## src/rtl/rptr_handler.sv

```systemverilog
// Read-side pointer controller for the async FIFO: synchronises the Gray write pointer,
// tracks read pointers and flags, and drives a first-word-fall-through output register.
module rptr_handler #(
  parameter int PTR_WIDTH     = 3,
  parameter int DATA_WIDTH    = 8,
  parameter int AEMPTY_THRESH = 1
) (
  input  logic                  rclk,
  input  logic                  r_rst,
  input  logic [PTR_WIDTH:0]    g_wptr_async,
  input  logic [DATA_WIDTH-1:0] rdata_mem,
  output logic [PTR_WIDTH-1:0]  raddr,
  output logic [PTR_WIDTH:0]    b_rptr,
  output logic [PTR_WIDTH:0]    g_rptr,
  output logic [DATA_WIDTH-1:0] dout,
  output logic                  dout_valid,
  input  logic                  dout_ready,
  output logic                  empty,
  output logic                  almost_empty,
  output logic [PTR_WIDTH:0]    rlevel,
  output logic                  level_err
);

  localparam logic [PTR_WIDTH:0] AE_THRESH = (PTR_WIDTH+1)'(AEMPTY_THRESH);
  localparam logic [PTR_WIDTH:0] DEPTH     = {1'b1, {PTR_WIDTH{1'b0}}};

  logic [PTR_WIDTH:0] s1_reg;
  logic [PTR_WIDTH:0] g_wptr_sync_reg;
  logic [PTR_WIDTH:0] b_wptr_sync;
  logic [PTR_WIDTH:0] b_rptr_next;
  logic [PTR_WIDTH:0] g_rptr_next;
  logic [PTR_WIDTH:0] level_next;
  logic               mem_pop;

  // Gray-to-binary: each binary bit is the XOR of all Gray bits at or above it
  genvar gi;
  generate
    for (gi = 0; gi <= PTR_WIDTH; gi++) begin : g_gray2bin
      assign b_wptr_sync[gi] = ^g_wptr_sync_reg[PTR_WIDTH:gi];
    end
  endgenerate

  assign mem_pop     = !empty && (!dout_valid || dout_ready);
  assign b_rptr_next = b_rptr + {{PTR_WIDTH{1'b0}}, mem_pop};
  assign g_rptr_next = (b_rptr_next >> 1) ^ b_rptr_next;
  assign level_next  = b_wptr_sync - b_rptr_next;
  assign raddr       = b_rptr[PTR_WIDTH-1:0];

  always_ff @(posedge rclk) begin
    if (r_rst) begin
      s1_reg          <= '0;
      g_wptr_sync_reg <= '0;
    end else begin
      s1_reg          <= g_wptr_async;
      g_wptr_sync_reg <= s1_reg;
    end
  end

  // Flags are computed against the synchronised write pointer, so they can only lag reality
  always_ff @(posedge rclk) begin
    if (r_rst) begin
      b_rptr       <= '0;
      g_rptr       <= '0;
      empty        <= 1'b1;
      almost_empty <= 1'b1;
      rlevel       <= '0;
      level_err    <= 1'b0;
    end else begin
      b_rptr       <= b_rptr_next;
      g_rptr       <= g_rptr_next;
      empty        <= (g_rptr_next == g_wptr_sync_reg);
      almost_empty <= (level_next <= AE_THRESH);
      rlevel       <= level_next;
      level_err    <= level_err | (level_next > DEPTH);
    end
  end

  // A pop reloads dout in the same edge a consumed word leaves, keeping one word per cycle
  always_ff @(posedge rclk) begin
    if (r_rst) begin
      dout       <= '0;
      dout_valid <= 1'b0;
    end else if (mem_pop) begin
      dout       <= rdata_mem;
      dout_valid <= 1'b1;
    end else if (dout_valid && dout_ready) begin
      dout_valid <= 1'b0;
    end
  end

endmodule

```

## config.mk

```make
export PLATFORM = asap7
export DESIGN_NAME = rptr_handler
export DESIGN_NICKNAME = d
export VERILOG_FILES = /design/src/rtl/rptr_handler.sv
export SDC_FILE = /design/constraint.sdc
export NUM_CORES = 1
export LEC_CHECK = 0
export BUFFER_PORTS_ARGS = -buffer_cell BUFx2_ASAP7_75t_R
export CORE_UTILIZATION = 30
export CORNER = BC
export CTS_CLUSTER_DIAMETER = 20
export CTS_CLUSTER_SIZE = 14
export DETAILED_ROUTE_END_ITERATION = 7
export GPL_TIMING_DRIVEN = 0
export SLEW_MARGIN = 15
export SYNTH_ARGS = -nofsm -noshare
export SYNTH_HDL_FRONTEND = slang
export SYNTH_SLANG_ARGS = --single-unit
```

## constraint.sdc

```tcl
# times in ps, capacitances in fF
create_clock -name rclk -period 370 [get_ports rclk]
set_input_delay 37 -clock rclk [delete_from_list [all_inputs] [get_ports rclk]]
set_output_delay 37 -clock rclk [all_outputs]
set_load 0.5 [all_outputs]
```

Word level (Yosys, flattened, before mapping) --
Cells that the tools add are included.
Storage, ports and cells: register bits after elaboration 32, input bits 15, output and inout bits 27, logic and storage cells 28
Cells by class: add/subtract/negate cells 2, $lt $le $gt $ge 2, equal/unequal tests 1, mux-type cells 2, bitwise operators 2, reduce and logical (&&, ||, !) cells 9
Operator list (number):
- $add A4 B1 Y4 | 1
- $eq A4 B4 Y1 | 1
- $gt A4 B4 Y1 const B | 1
- $le A4 B1 Y1 const B | 1
- $reduce_xor A4 Y1 | 1
- $sub A4 B4 Y4 | 1
- $xor A3 B4 Y4 | 1
- $reduce_xor A3 Y1 | 1
- $logic_and A1 B1 Y1 | 2
- $logic_not A1 Y1 | 2
- $mux W1 | 2
- $reduce_bool A2 Y1 | 1
- $reduce_xor A2 Y1 | 1
- $logic_or A1 B1 Y1 | 1
- $or A1 B1 Y1 | 1

Logic depth before layout (Yosys ltp) --
Gate-level depths: netlist of run 1.
depth in word-level cells 7, gate-level depth with buffers 11, mapped depth without buffers 11

Worst setup path before layout of run 1 --
OpenSTA, ideal clock, no wires.
path kind flip-flop to flip-flop, start point register g_wptr_sync_reg[3], end point register empty, setup time 15.2 ps, data arrival time 285.9 ps, required time 354.8 ps, path slack 68.8 ps, cell stages (with the launch flop) 12, path buffers 0, clock period less this slack 301.2 ps, cells stage by stage DFFHQNx1 -> XOR2x2 -> XOR2x2 -> XNOR2x1 -> AND2x2 -> FAx1 -> FAx1 -> XNOR2x2 -> XNOR2x2 -> XNOR2x2 -> OA21x2 -> AO31x2
Between the ends: cells in the longest elaborated chain, start to end 1
Ends and longest elaborated chain:
- start, declared | RTL line 28 | logic [PTR_WIDTH:0] g_wptr_sync_reg;
- start signal, assigned | RTL line 55 | g_wptr_sync_reg <= s1_reg;
- $eq A4 B4 Y1 | RTL line 71 | empty <= (g_rptr_next == g_wptr_sync_reg);
- end signal, assigned | RTL line 71
- end, declared | RTL line 18 | output logic empty,
No other way between the ends. A chain may end at the register's enable or synchronous reset.

Worst setup path in the final report of run 1 --
Same ends and word-level chain as after synthesis.

==> flow_metrics.py, run 1 <==
metrics = {
    "layout": {
        "diodes": 0,
        "largest_register_ffs": 8,
        "nNetsFinal": 200,
        "regMostFlops": "dout",
        "drive_gt1_share_pct": 56.5,
        "synthToLayoutAreaGrowth_pct": 27.8,
        "final_area_um2": 23.9,
    },
    "worst_setup_path": {
        "reg2reg_slack_ps": 66,
        "worstSetupPathType": "flop to flop",
        "critPathArrivalTime_ps": 334,
        "cp-end-kind": "flop",
        "cp.required_ps": 400,
        "path_max_fanout": 4,
        "start_kind": "flop",
    },
    "routing": {
        "ant_nets": 0,
        "wl_m3_um": 114,
        "vias_per_cell": 4.72,
        "vias": 1132,
        "routed_wl_um": 295,
        "drc": 0,
        "m2_length_um": 128,
        "wl_m4_um": 30,
        "drt-initial-drc-count": 10,
        "wire_per_inst_um": 1.23,
        "first_pass_iters": 4,
    },
    "synthesis": {
        "synthXorXnorAreaFrac_pct": 9.59,
        "synth_area_per_cell_um2": 0.138,
        "synth-async-reset-ratio_pct": 0,
        "synthAdderAreaFrac_pct": 2.18,
        "synthSimpleGateAreaFrac_pct": 17.8,
        "syn-cell-area_um2": 18.7,
        "synth_cell_types": 21,
        "synthCells": 135,
        "yosys_warnings": 1,
        "synth_top_area_share_pct": 48.4,
        "ys_seq_area_share_pct": 48.4,
        "synth-compound-area-share_pct": 12.7,
        "synth_most_common_cell": "DFFHQNx1",
        "synthFlopType": "DFFHQNx1",
        "synth_nets": 152,
        "yosys-top-cells-area": "DFFHQNx1, AND2x2, XNOR2x2",
        "ys_seq_elements": 31,
        "yosys-top-cells-count": "DFFHQNx1, INVx1, AND2x2, NOR2x1, BUFx2",
        "synth_comb_area_leader": "simple AND/OR/NAND/NOR gates",
        "yosysTopAreaCell": "DFFHQNx1",
    },
    "grt": {
        "track_usage_pct": 4.03,
        "overflow": 0,
        "grt_pass1_wl_um": 481,
        "grt_max_degree": 11,
        "first_global_vias": 1121,
    },
    "placed_design": {
        "gp_congestion": 0.484,
        "hpwl_um": 229,
        "placed_area_um2": 23.3,
        "io_buffers": 41,
    },
    "sta": {
        "hold_viol": 0,
        "worst_pin_slew_ps": 86.2,
        "rsz0062_at_grt": "no",
        "finalCritPeriodShare_pct": 82.1,
        "maxSlewViolCount": 0,
        "finalCriticalPeriod_ps": 304,
        "setup_viol": 0,
        "finalSetupTns_ps": 0,
        "relSlewSlack_pct": 73.1,
        "finClkSkew_ps": 3.11,
        "max_freq_mhz": 3290,
    },
    "floorplan": {
        "coreArea_um2": 59.2,
        "die_x_um": 9.89,
        "ioPinCount": 42,
        "initial_core_util_pct": 31.6,
        "die_h_um": 9.89,
        "die_area_um2": 97.9,
        "rows": 28,
    },
    "clocking": {
        "clockBufferDepth": 2,
        "clkSinkCount": 31,
        "cts_buffers": 5,
        "cts_root_buffer": "BUFx2",
        "post_cts_resize_count": 0,
        "cts_tree": "built",
        "cts_setup_buffers": 0,
        "hold_buffers": 0,
        "h-tree-depth": 2,
        "worstSkewPairLatency_ps": 37,
        "path_clk_slew_ps": 22,
    },
    "pwr": {
        "cellPowerDensity_mw_per_mm2": 19600,
        "p_leak_uw": 0.0143,
        "peakVddDrop_mv": 3.71,
    },
    "run_status": {
        "status": "finished clean",
    },
    "min_path": {
        "min_path_type": "input port to flop",
    },
    "job": {
        "drv_cap": 0,
    },
}
[where the power goes]
| part | total (uW) | internal, uW | switching (uW) |
|---|---|---|---|
| clock network | 69.5 | 24.5 | 45.0 |
| registers | 195 | 178 | 17.1 |
| logic | 203 | 117 | 85.7 |
[cells by family after synthesis]
family	after synthesis
adders and majority gates	2
buffers and inverters	34
xor gates and xnor gates	11
DFF	31
and+or+nand+nor	37
AOI/OAI and AO/OA	20
[metal layers]
| metal | part of all wire, % | track usage (%) | vias up |
|---|---|---|---|
| M2 | 43 | 8.14 | 562 |
| M3 | 39 | 6.72 | 53 |
| M5 | 7.1 | 2.58 | 0 |
| M6 | 0 | 0 | 0 |
| M4 | 10 | 2.69 | 22 |
| M1 | - | - | 495 |
| M7 | 0 | 0 | - |
[through the flow]
step	power, uW	worst slack, ps	cells	hold slack, ps	util, %
after detailed placement	407	62.1	232	33.1	39.4
final	468	66.3	240	9.01	40.4
after global routing	488	57.7	240	6.21	40.4
after floorplan	356	68.8	135	32.8	-
after CTS	474	64.2	240	7.51	40.4
after global placement	406	62.4	232	33.0	39.4
[worst max-delay path, stage by stage, from the launching register on]
cell,delay (ps)
DFFHQNx1,44
XOR2x2,31
XOR2x2,34
XNOR2x1,20
AND2x2,19
FAx1,17
FAx1,22
XNOR2x2,26
XNOR2x2,24
XNOR2x2,24
OA21x2,18
AO31x2,15
[cell usage in the layout (no fill, tap or decap)]
cell type	netlist	routed
AND2x2	13	13
OR2x2	8	8
OAI21x1	1	1
AND3x1	3	3
XOR2x1	1	1
NOR2x1	10	10
INVx1	25	25
XOR2x2	2	2
AOI221x1	1	1
AO31x2	1	1
XNOR2x2	7	7
NOR3x1	1	1
OR4x1	1	1
INVx3	0	2
NAND2x1	1	1
FAx1	2	2
XNOR2x1	1	1
OA211x2	8	8
BUFx2	9	56
AO21x1	2	2
OA21x2	7	7
DFFHQNx1	31	31
[cell type report]
type                       count  area, um2
buffer                         9      0.656
clock buffer                   6      0.437
clock inverter                 2      0.146
fill                         308       35.3
inverter                      25       1.09
multi-input combinational     70       7.90
sequential                    31       9.04
tap                           56       1.63
timing repair buffer          41       2.99
[worst paths after layout]
check,from,end,cells after the start
worst max-delay path,g_wptr_sync_reg[3],empty,11
worst min-delay path,g_wptr_async[0],s1_reg[0],2
worst max register to register,g_wptr_sync_reg[3],empty,11
worst min register to register,s1_reg[2],g_wptr_sync_reg[2],1
No activity file was read; power rests on OpenSTA's default activity.
==> inputs of run 2 (changes only) <==
==> constraint.sdc (replaced) <==
# times in ps, capacitances in fF
create_clock -name rclk -period 310 [get_ports rclk]
set_input_delay 31 -clock rclk [delete_from_list [all_inputs] [get_ports rclk]]
set_output_delay 31 -clock rclk [all_outputs]
set_load 0.5 [all_outputs]
==> flow_metrics.py, run 2 (synthesis results as in run 1) <==
metrics = {
    "clocking": {
        "worstSkewPairLatency_ps": 37,
        "hold_buffers": 0,
        "cts_tree": "built",
        "cts_root_buffer": "BUFx2",
        "post_cts_resize_count": 0,
        "clockBufferDepth": 2,
        "cts_buffers": 5,
        "clkSinkCount": 31,
        "h-tree-depth": 2,
        "path_clk_slew_ps": 22,
    },
    "routing": {
        "drc": 0,
        "vias": 1132,
        "first_pass_iters": 3,
        "wire_per_inst_um": 1.22,
        "ant_nets": 0,
        "drt-initial-drc-count": 10,
        "routed_wl_um": 295,
        "vias_per_cell": 4.70,
    },
    "job": {
        "drv_cap": 0,
    },
    "grt": {
        "first_global_vias": 1121,
        "grt_max_degree": 11,
        "grt_pass1_wl_um": 481,
        "overflow": 0,
        "track_usage_pct": 4.03,
    },
    "pwr": {
        "p_leak_uw": 0.0145,
        "cellPowerDensity_mw_per_mm2": 23300,
        "peakVddDrop_mv": 4.43,
        "power.total_uw": 559,
    },
    "sta": {
        "setup_viol": 0,
        "finalCriticalPeriod_ps": 301,
        "hold_viol": 0,
        "worst_pin_slew_ps": 86.1,
        "max_freq_mhz": 3320,
        "finClkSkew_ps": 3.05,
        "finalCritPeriodShare_pct": 97.2,
        "relSlewSlack_pct": 73.1,
        "whs_ps": 3.01,
        "maxSlewViolCount": 0,
    },
    "worst_setup_path": {
        "critPathArrivalTime_ps": 332,
        "cp.required_ps": 340,
        "cp-end-kind": "flop",
        "worstSetupPathType": "flop to flop",
        "start_kind": "flop",
        "path_max_fanout": 4,
    },
    "layout": {
        "layout_common_cells": "BUFx2, DFFHQNx1, INVx1",
        "synthToLayoutAreaGrowth_pct": 28.3,
        "largest_register_ffs": 8,
        "final_area_um2": 24.0,
        "final_common_cell": "BUFx2",
        "diodes": 0,
        "n_fill_cell": 307,
        "post-route-util_pct": 40.5,
        "regMostFlops": "dout",
        "nNetsFinal": 201,
        "fin_cells": 241,
        "drive_gt1_share_pct": 56.8,
    },
    "placed_design": {
        "gp_congestion": 0.484,
        "io_buffers": 41,
        "hpwl_um": 229,
        "post-place-cells": 232,
        "placed_area_um2": 23.3,
    },
    "floorplan": {
        "initial_core_util_pct": 31.6,
        "die_area_um2": 97.9,
        "coreArea_um2": 59.2,
        "die_h_um": 9.89,
        "rows": 28,
        "ioPinCount": 42,
        "die_x_um": 9.89,
    },
    "min_path": {
        "min_path_type": "input port to flop",
    },
    "run_status": {
        "status": "finished clean",
    },
}
run 2: metrics by stage:
step	setup TNS [ps]	worst slack [ps]
after global placement	0	2.42
after global routing	-0.125	-0.125
after CTS	0	4.21
after detailed placement	0	2.06
final	0	8.68
after floorplan	0	8.83
run 2: metal layers:
metal,global-route usage [%],routed length (um)
M5,2.58,21
M6,0,0
M3,6.72,114
M2,8.14,128
M7,0,0
M4,2.69,30
run 2: cell type report:
| class | count | area (um2) | area share, % |
|---|---|---|---|
| Inverter | 25 | 1.09 | 4.56 |
| Timing Repair Buffer | 42 | 3.08 | 12.8 |
| Clock buffer | 6 | 0.437 | 1.82 |
| Sequential cell | 31 | 9.04 | 37.7 |
| Buffer | 9 | 0.656 | 2.74 |
| Tap cell | 56 | 1.63 | 6.81 |
| Multi-Input combinational cell | 70 | 7.90 | 32.9 |
| Clock inverter | 2 | 0.146 | 0.608 |
run 2: path summary, 6_finish.rpt:
| check | end | from | cells past startpoint | slack [ps] |
|---|---|---|---|---|
| hold / removal | s1_reg[0] | g_wptr_async[0] | 2 | 3 |
| setup reg to reg | empty | g_wptr_sync_reg[3] | 11 | 9 |
| hold reg to reg | g_wptr_sync_reg[2] | s1_reg[2] | 1 | 33 |
| setup / recovery | empty | g_wptr_sync_reg[3] | 11 | 9 |
run 2: worst max-delay path, stage by stage (launching register included):
cell and delay (ps):
DFFHQNx1 43, XOR2x2 31, XOR2x2 34, XNOR2x1 20
AND2x2 19, FAx1 17, FAx1 22, XNOR2x2 26
XNOR2x2 24, XNOR2x2 24, OA21x2 18, AO31x2 15
run 2: power by group:
part / switching, uW / internal (uW) / total, uW
Clock: 53.8 / 29.2 / 83.0
Combinational: 102 / 140 / 243
Sequential: 20.3 / 213 / 233
run 2: what timing repair did:
action	CTS	global route
hold endpoints to repair	0	0
endpoints found under the setup margin	0	1
setup buffers	0	1
==> inputs of run 3 (changes only) <==
--- a/config.mk
+++ b/config.mk
@@ -6,6 +6,8 @@
 export NUM_CORES = 1
 export LEC_CHECK = 0
 export BUFFER_PORTS_ARGS = -buffer_cell BUFx2_ASAP7_75t_R
+export CAP_MARGIN = 25
+export CORE_ASPECT_RATIO = 1.2
 export CORE_UTILIZATION = 30
 export CORNER = BC
 export CTS_CLUSTER_DIAMETER = 20
==> flow_metrics.py, run 3 (synthesis results as in run 1) <==
metrics = {
    "layout": {
        "synthToLayoutAreaGrowth_pct": 30.8,
        "layout_common_cells": "BUFx2, DFFHQNx1, INVx1",
        "post-route-util_pct": 41.0,
        "n_fill_cell": 313,
        "multi_input_area_um2": 7.90,
        "final_common_cell": "BUFx2",
        "diodes": 0,
        "nNetsFinal": 202,
        "seq_area_um2": 9.04,
        "regMostFlops": "dout",
        "largest_register_ffs": 8,
        "drive_gt1_share_pct": 57.0,
    },
    "routing": {
        "vias_per_cell": 4.58,
        "wire_per_inst_um": 1.17,
        "ant_nets": 0,
        "vias": 1137,
        "drt-initial-drc-count": 27,
        "drc": 0,
        "routed_wl_um": 290,
        "first_pass_iters": 2,
    },
    "placed_design": {
        "gp_congestion": 0.493,
        "hpwl_um": 237,
        "io_buffers": 41,
    },
    "clocking": {
        "worstSkewPairLatency_ps": 37,
        "clkSinkCount": 31,
        "h-tree-depth": 2,
        "clockBufferDepth": 2,
        "cts_root_buffer": "BUFx2",
        "cts_tree": "built",
        "cts_buffers": 5,
        "path_clk_slew_ps": 23,
        "hold_buffers": 0,
    },
    "grt": {
        "overflow": 0,
        "track_usage_pct": 3.90,
        "first_global_vias": 1120,
        "grt_max_degree": 11,
        "grt_pass1_wl_um": 472,
    },
    "min_path": {
        "min_path_type": "input port to flop",
        "worst_hold_startpoint": "g_wptr_async[0]",
        "holdPathEnd": "s1_reg[0]",
        "holdPathStages": 2,
    },
    "run_status": {
        "status": "finished clean",
    },
    "sta": {
        "maxSlewViolCount": 0,
        "worst_pin_slew_ps": 86.0,
        "finalCritPeriodShare_pct": 95.5,
        "setup_viol": 0,
        "hold_viol": 0,
        "finalCriticalPeriod_ps": 296,
        "rsz0062_at_grt": "no",
        "finClkSkew_ps": 3.41,
        "relSlewSlack_pct": 73.1,
        "finalSetupTns_ps": 0,
        "max_freq_mhz": 3380,
    },
    "worst_setup_path": {
        "critPathArrivalTime_ps": 325,
        "reg2reg_slack_ps": 14,
        "reg2regPathDepth": 11,
        "path_max_fanout": 4,
        "start_kind": "flop",
        "cp.required_ps": 339,
        "cp-end-kind": "flop",
        "reg2reg_from": "g_wptr_sync_reg[3]",
        "worstSetupPathType": "flop to flop",
        "reg2reg_to": "empty",
    },
    "floorplan": {
        "coreArea_um2": 59.7,
        "initial_core_util_pct": 31.3,
        "die_h_um": 10.6,
        "ioPinCount": 42,
        "die_area_um2": 98.0,
        "die_x_um": 9.21,
        "rows": 31,
    },
    "pwr": {
        "p_int_uw": 407,
        "power_switching_uw": 176,
        "cellPowerDensity_mw_per_mm2": 23800,
        "combPwrFrac_pct": 42.0,
        "p_leak_uw": 0.0148,
        "peakVddDrop_mv": 3.38,
        "p_sw_share_pct": 30.3,
        "seqPwrFrac_pct": 39.9,
        "pwr-share-clk_pct": 18.0,
    },
    "job": {
        "drv_cap": 0,
    },
}
## run 3: cell types whose count changed in the layout (fill, tap and decap cells not counted), sizes merged
cell and delta:
BUF +2, INV -1
## run 3: what timing repair did
action | in CTS | in global routing
resized for setup | 0 | 0
setup buffers | 0 | 2
setup endpoints to repair | 0 | 1
## run 3: metrics by stage
step | cells | setup WS, ps | power, uW | hold slack, ps | area [um2]
final | 248 | 13.9 | 583 | 2.63 | 24.5
after global routing | 248 | 6.33 | 606 | 0.0815 | 24.5
after CTS | 246 | 3.09 | 589 | 1.86 | 24.3
after detailed placement | 238 | 2.22 | 487 | 33.2 | 23.5
after global placement | 238 | 2.98 | 486 | 33.0 | 23.5
after floorplan | 135 | 8.83 | 425 | 32.8 | 18.7
## run 3: critical path: stages, from the launching register on
cell,delay (ps)
DFFHQNx1,43
XOR2x2,31
XOR2x2,28
XNOR2x1,19
AND2x2,19
FAx1,18
FAx1,22
XNOR2x2,26
XNOR2x2,25
XNOR2x2,25
OA21x2,18
AO31x2,15
## run 3: worst max path at each step
stage | startpoint | to | slack (ps) | cells past startpoint
2_1_floorplan | g_wptr_sync_reg[3] | empty | 9 | 11
3_3_place_gp | g_wptr_sync_reg[3] | empty | 3 | 11
3_5_place_dp | g_wptr_sync_reg[3] | empty | 2 | 11
4_1_cts | g_wptr_sync_reg[3] | empty | 3 | 11
5_1_grt | g_wptr_sync_reg[3] | empty | 6 | 11
6_report | g_wptr_sync_reg[3] | empty | 14 | 11
## run 3: power groups by stage
stage                     Clock [uW]  Sequential [uW]  Combinational [uW]
after global routing             112              235                 260
after detailed placement           0              240                 247
after global placement             0              240                 247
after floorplan                    0              238                 188
final                            105              233                 245
after CTS                        107              233                 248
## run 3: layout make-up
class | count | area share, %
plain buffers | 9 | 2.68
clock buffers | 7 | 2.92
clock inverters | 1 | 0.298
inverters | 25 | 4.47
multi-input cells | 70 | 32.3
flip-flops and latches | 31 | 37.0
well taps | 62 | 7.39
repair buffers | 43 | 12.9
## run 3: layer usage
layer,track usage [%],wire (um),up-vias
M1,-,-,500
M2,7.69,121,559
M3,6.92,125,51
M4,2.42,21,27
M5,2.33,22,0
M6,0,0,0
M7,0,0,-
